### src/rtl/ciq_alloc_if.sv
// ciq_alloc_if: rename dispatch, CIQ write port and arbiter release signals of the CIQ allocator
interface ciq_alloc_if #(
    parameter int INSTR_NUM = 4,
    parameter int ISSUE_NUM = 4,
    parameter int ADDR_W    = 4,
    parameter int AGE       = 5
);
    logic                                flush;
    logic [INSTR_NUM-1:0]                dispatch_valid;
    logic                                dispatch_ready;
    logic [INSTR_NUM-1:0][ADDR_W-1:0]    free_addr;
    logic [INSTR_NUM-1:0]                free_valid;
    logic [INSTR_NUM-1:0][AGE-1:0]       age;
    logic [ISSUE_NUM-1:0][ADDR_W-1:0]    arbit_addr;
    logic [ISSUE_NUM-1:0]                arbit_grant;
    logic [ADDR_W:0]                     free_count;
    modport master (
        output flush, dispatch_valid, arbit_addr, arbit_grant,
        input  dispatch_ready, free_addr, free_valid, age, free_count
    );
    modport slave (
        input  flush, dispatch_valid, arbit_addr, arbit_grant,
        output dispatch_ready, free_addr, free_valid, age, free_count
    );
endinterface

### src/rtl/ciq_alloc.sv
// ciq_alloc: free-entry tracker and all-or-nothing allocator for the issue queue; CIQ_ALLOC_PERF_EN adds stall_cnt
module ciq_alloc #(
    parameter int INSTR_NUM = 4,
    parameter int ISSUE_NUM = 4,
    parameter int CIQ_DEPTH = 16,
    parameter int ADDR_W    = 4,
    parameter int AGE       = 5
) (
    input logic        clk,
    input logic        rst,
    ciq_alloc_if.slave bus
`ifdef CIQ_ALLOC_PERF_EN
    ,
    output logic [15:0] stall_cnt
`endif
);
    localparam int IDX_W = $clog2(INSTR_NUM);
    logic [CIQ_DEPTH-1:0]             free_vec, rel_mask, alloc_mask;
    logic [AGE-1:0]                   age_ctr;
    logic [ADDR_W:0]                  n_free, n_req;
    logic [INSTR_NUM-1:0][ADDR_W-1:0] sel;
    logic [IDX_W-1:0]                 rank;
    logic                             ready;
    assign bus.dispatch_ready = ready;
    assign bus.free_count     = rst ? (ADDR_W+1)'(CIQ_DEPTH) : n_free;
    // count free entries and list the lowest INSTR_NUM of them in index order
    always_comb begin
        sel    = '0;
        n_free = '0;
        for (int e = 0; e < CIQ_DEPTH; e++)
            if (free_vec[e]) begin
                if (n_free < (ADDR_W+1)'(INSTR_NUM)) sel[n_free[IDX_W-1:0]] = ADDR_W'(e);
                n_free = n_free + (ADDR_W+1)'(1);
            end
    end
    // accept the whole group or nothing; each valid slot takes the free entry matching its rank
    always_comb begin
        n_req = '0;
        for (int i = 0; i < INSTR_NUM; i++) n_req = n_req + (ADDR_W+1)'(bus.dispatch_valid[i]);
        ready          = !rst && !bus.flush && (n_free >= n_req);
        rank           = '0;
        alloc_mask     = '0;
        bus.free_valid = '0;
        bus.free_addr  = '0;
        bus.age        = '0;
        for (int i = 0; i < INSTR_NUM; i++) begin
            if (bus.dispatch_valid[i] && ready) begin
                bus.free_valid[i]     = 1'b1;
                bus.free_addr[i]      = sel[rank];
                bus.age[i]            = age_ctr + AGE'(rank);
                alloc_mask[sel[rank]] = 1'b1;
            end
            rank = rank + IDX_W'(bus.dispatch_valid[i]);
        end
    end
    // entries handed back by the arbiter; duplicate addresses simply OR together
    always_comb begin
        rel_mask = '0;
        for (int j = 0; j < ISSUE_NUM; j++)
            if (bus.arbit_grant[j]) rel_mask[bus.arbit_addr[j]] = 1'b1;
    end
    // pool and age counter update; allocation beats a same-cycle release of the same entry
    always_ff @(posedge clk) begin
        if (rst || bus.flush) begin
            free_vec <= '1;
            age_ctr  <= '0;
        end else begin
            free_vec <= (free_vec | rel_mask) & ~alloc_mask;
            if (ready) age_ctr <= age_ctr + AGE'(n_req);
        end
    end
    // releasing an entry that is already free points at an arbiter bug
    always_ff @(posedge clk) begin
        if (!rst && !bus.flush) assert ((rel_mask & free_vec & ~alloc_mask) == '0);
    end
`ifdef CIQ_ALLOC_PERF_EN
    // saturating count of cycles where rename had work but was held off
    always_ff @(posedge clk) begin
        if (rst) stall_cnt <= '0;
        else if (n_req != '0 && !ready && stall_cnt != 16'hFFFF) stall_cnt <= stall_cnt + 16'd1;
    end
`endif
endmodule

### src/flat_wrapper.sv
// flat-port wrapper written by rule: the top's interface ports become plain ports
module ciq_alloc_flat 
#(
    parameter int INSTR_NUM = 4,
    parameter int ISSUE_NUM = 4,
    parameter int CIQ_DEPTH = 16,
    parameter int ADDR_W    = 4,
    parameter int AGE       = 5
)
  (clk, rst, bus_flush, bus_dispatch_valid, bus_arbit_addr, bus_arbit_grant, bus_dispatch_ready, bus_free_addr, bus_free_valid, bus_age, bus_free_count);
  ciq_alloc_if #(.INSTR_NUM(INSTR_NUM), .ISSUE_NUM(ISSUE_NUM), .ADDR_W(ADDR_W), .AGE(AGE)) bus_i ();
  input logic clk;
  input logic rst;
  input wire logic [$bits(bus_i.flush)-1:0] bus_flush;
  input wire logic [$bits(bus_i.dispatch_valid)-1:0] bus_dispatch_valid;
  input wire logic [$bits(bus_i.arbit_addr)-1:0] bus_arbit_addr;
  input wire logic [$bits(bus_i.arbit_grant)-1:0] bus_arbit_grant;
  output wire logic [$bits(bus_i.dispatch_ready)-1:0] bus_dispatch_ready;
  output wire logic [$bits(bus_i.free_addr)-1:0] bus_free_addr;
  output wire logic [$bits(bus_i.free_valid)-1:0] bus_free_valid;
  output wire logic [$bits(bus_i.age)-1:0] bus_age;
  output wire logic [$bits(bus_i.free_count)-1:0] bus_free_count;
  assign bus_i.flush = bus_flush;
  assign bus_i.dispatch_valid = bus_dispatch_valid;
  assign bus_i.arbit_addr = bus_arbit_addr;
  assign bus_i.arbit_grant = bus_arbit_grant;
  assign bus_dispatch_ready = bus_i.dispatch_ready;
  assign bus_free_addr = bus_i.free_addr;
  assign bus_free_valid = bus_i.free_valid;
  assign bus_age = bus_i.age;
  assign bus_free_count = bus_i.free_count;
  ciq_alloc #(.INSTR_NUM(INSTR_NUM), .ISSUE_NUM(ISSUE_NUM), .CIQ_DEPTH(CIQ_DEPTH), .ADDR_W(ADDR_W), .AGE(AGE)) u_core (.clk(clk), .rst(rst), .bus(bus_i));
endmodule
### config.mk
export PLATFORM = ihp-sg13g2
export DESIGN_NAME = ciq_alloc_flat
export DESIGN_NICKNAME = d
export VERILOG_FILES = /design/src/rtl/ciq_alloc_if.sv /design/src/rtl/ciq_alloc.sv /design/src/flat_wrapper.sv
export SDC_FILE = /design/constraint.sdc
export NUM_CORES = 1
export LEC_CHECK = 0
export BUFFER_PORTS_ARGS = -buffer_cell sg13g2_buf_2
export CAP_MARGIN = 20
export CORE_UTILIZATION = 33
export CTS_CLUSTER_SIZE = 6
export DETAILED_ROUTE_END_ITERATION = 10
export SLEW_MARGIN = 20
export SYNTH_ARGS = -nofsm -noshare
export SYNTH_HDL_FRONTEND = slang
export SYNTH_SLANG_ARGS = --single-unit
### constraint.sdc
create_clock -name clk -period 4.8 [get_ports clk]
set_input_delay 0.72 -clock clk [delete_from_list [all_inputs] [get_ports clk]]
set_output_delay 0.72 -clock clk [all_outputs]
set_load 0.02 [all_outputs]
==> impl_metrics.tcl <==
set metrics [dict create \
    status "finished, final reports clean" \
    worst-slew-pin-transition_ns 0.500 \
    max_clock_freq_ghz 0.219 \
    vias_in_the_first_global_route 7984 \
    internal_reg_to_reg_setup_slack_ns 0.54 \
    pins_over_their_slew_limit 0 \
    share_of_the_yosys_chip_area_belonging_to_registers 0.0874 \
    cts_max_path_buffers 2 \
    syn_area_um2 11800 \
    setup_crit_start_kind "flip-flop" \
    period_needed_ns 4.57 \
    wl_on_metal2_um 15500 \
    worst-endpoint-required_ns 4.08 \
    synth_instances 1113 \
    clk_pin_slew_worst_setup_hold_paths_ns 0.03 \
    nNetsFinal 1209 \
    max-slew-margin-rel 0.801 \
    cts.sink_count 21 \
    setup_viol 0 \
    rr_endpoint "u_core.free_vec[3]$_SDFF_PP1_" \
    overflow 0 \
    hold_depth 2 \
    drt_first_iter_violations 800 \
    portBuffers 72 \
    cp-end-kind "output port" \
    metal3_wirelength_um 15300 \
    critPathKind "flip-flop to output port" \
    ratio_of_routed_vias_to_standard_cells 7.46 \
    global_route_wire_length_before_repair_um 52400 \
    cts_hold_repair.buffers 0 \
    timing.critical_path.fanout_max 8 \
    floorplan.core_area_um2 34900 \
    floorplan.die_area_um2 50100 \
    layout.cell_area.non_filler_um2 12300 \
    gpl.final_weighted_congestion 0.565 \
    unrepaired_setup_endpoints_after_global_routing "true" \
    wl_per_cell_um 28.9 \
    tap-cell-count 0 \
    grtUsageTotal 0.0866 \
    die_width_um 224 \
    tritoncts "done" \
    synthesized_area_per_cell_um2 10.6 \
    worst_r2r_path_depth 20 \
    initial_core_util 0.338 \
    synth_area_leader_cell "nor2_1" \
    clock_tree.root_cell "buf_8" \
    timing.critical_path.arrival_ns 3.85 \
    ys_top_cells_by_count "142 x nor2_1, 94 x nand2_1, 85 x buf_1" \
    largest_net_degree_at_the_start_of_global_routing 9 \
    antenna_violating_nets_post_route 0 \
    cts_resized 0 \
    total_leakage_power_nw 1430 \
    synth.area.top_cells "nor2_1 8.8%, dfrbpq_1 8.7%, a221oi_1 6.8%" \
    finalCritPeriodShare 0.953 \
    clk-insertion-delay-late_ns 0.15 \
    drc 0 \
    worst_clock_skew_ns 0.00526 \
    insertedDiodeCount 0 \
    post_dp_hpwl_um 28500 \
    drt-total-wl_um 34200 \
    fraction_of_final_layout_cells_sized_beyond_drive_strength_1 0.0828 \
    routed-wl-metal4_um 3270 \
    max_cap_violations 0 \
    grt_antenna_before_repair 0 \
    yosysTopAreaCellShare 0.0876 \
    dominantRegCellSynth "dfrbpq_1" \
    area_delta_synth_final_pct 4.75 \
    final.setup.tns_ns 0 \
    worstHoldEndpoint "u_core.age_ctr[1]$_SDFFE_PP0P_" \
    hold_path.class "flip-flop to flip-flop" \
    detailed_place.area_um2 12000 \
    pwr_density_cell_nw_per_um2 303 \
    worst_r2r_startpoint "u_core.free_vec[4]$_SDFF_PP1_" \
    power.ir.vdd_worst_mv 22.4 \
    die_h_um 224 \
    min-delay-start "u_core.age_ctr[1]$_SDFFE_PP0P_" \
    drv_fanout 0 \
    postSynthRegisterBits 21 \
    num-fill-cells 2419 \
    synth.most_common_cell "nor2_1" \
    ys_warn_count 1 \
    ios 73 \
    rows 49 \
    synth_cell_type_count 37 \
    num_vias 8829 \
    hold_violations 0 \
    tritoncts.num_buffers 5 \
    htreeDepth 2 \
    detail_route.first_pass.iterations 5 \
]
==> how the worst max path moves through the flow <==
stage | slack (ns) | start | cells after the start | end
after floorplan | 1.15 | u_core.free_vec[3]$_SDFF_PP1_ | 20 | bus_free_addr[4]
after global placement | 0.29 | u_core.free_vec[2]$_SDFF_PP1_ | 14 | bus_free_addr[6]
after detailed placement | 0.15 | u_core.free_vec[2]$_SDFF_PP1_ | 17 | bus_free_addr[11]
after CTS | 0.04 | u_core.free_vec[2]$_SDFF_PP1_ | 15 | bus_free_addr[15]
after global routing | -0.08 | u_core.free_vec[4]$_SDFF_PP1_ | 18 | bus_free_addr[11]
final | 0.23 | u_core.free_vec[4]$_SDFF_PP1_ | 18 | bus_free_addr[11]
==> placed cells by master, fill, tap and decap left out, drive strengths merged <==
master  instances
nand3b          6
or3             9
nor4           31
nor3           81
a221oi         55
or4            13
tiehi          21
and4            9
nor2          143
nor2b          17
nand3          40
o21ai          73
a21oi          79
and2           50
nand4          20
a22oi          41
buf           176
nand2          97
dfrbpq         21
or2            16
a21o           31
inv            28
and3           14
nand2b         29
xnor2          47
mux2           20
xor2           16
==> sequential cells by signal, indices dropped and copies added (netlist names) <==
register         cells
u_core.age_ctr       5
u_core.free_vec     16
==> logic make-up after synthesis <==
logic type,Yosys count,synth area share
AND/OR/NAND/NOR,575,0.437
AO/OA/AOI/OAI,279,0.257
buffers and inverters,154,0.109
XOR/XNOR,63,0.0777
flip-flops,21,0.0874
multiplexers,20,0.0308
other,1,0.000617
==> metrics by stage <==
stage,setup slack [ns],power (W),cells,hold WS [ns],util
after floorplan,1.15,0.00278,1133,0.413,-
after global placement,0.287,0.00334,1152,0.358,0.344
after detailed placement,0.146,0.00335,1152,0.362,0.344
after CTS,0.0414,0.00350,1162,0.373,0.348
after global routing,-0.0827,0.00399,1183,0.400,0.354
final,0.227,0.00374,1183,0.375,0.354
==> where the power goes <==
part	internal, W	total, W	switching, W
sequential	0.000247	0.000266	0.0000190
combinational	0.00120	0.00334	0.00214
clock	0.0000787	0.000131	0.0000505
==> routing by layer <==
layer / track usage / vias to the layer above / part of all wire
Metal4: 0.00538 / 28 / 0.096
Metal5: 0 / - / 0.0049
Metal2: 0.216 / 4136 / 0.45
Metal1: - / 4089 / -
Metal3: 0.134 / 576 / 0.45
==> worst max-delay path, cell delays in order, from the launching register on <==
cell and delay, ns:
dfrbpq_1 0.25, buf_2 0.14, buf_1 0.19, nand2_1 0.19, and3_1 0.14, nor4_1 0.24, nor2_1 0.12, a22oi_1 0.23
nand3_1 0.28, buf_1 0.19, buf_1 0.18, xnor2_1 0.25, o21ai_1 0.18, nand3_1 0.11, a22oi_1 0.25, a221oi_1 0.22
a221oi_1 0.32, and2_1 0.16, buf_2 0.10
==> area by class of cell <==
| type | instances | area, µm² | area share |
|---|---|---|---|
| Clock buffer | 5 | 118 | 0.00957 |
| Tie cell | 21 | 152 | 0.0124 |
| Sequential cell | 21 | 1030 | 0.0835 |
| Multi-Input combinational cell | 937 | 9440 | 0.766 |
| Inverter | 25 | 140 | 0.0113 |
| Timing Repair Buffer | 171 | 1430 | 0.116 |
| Clock inverter | 3 | 16.3 | 0.00132 |
==> timing repair <==
action,CTS,global route
setup endpoints to repair,2,44
pin swaps,1,9
cloned,0,0
setup buffers,2,21
(Power assumes the default switching activity.)
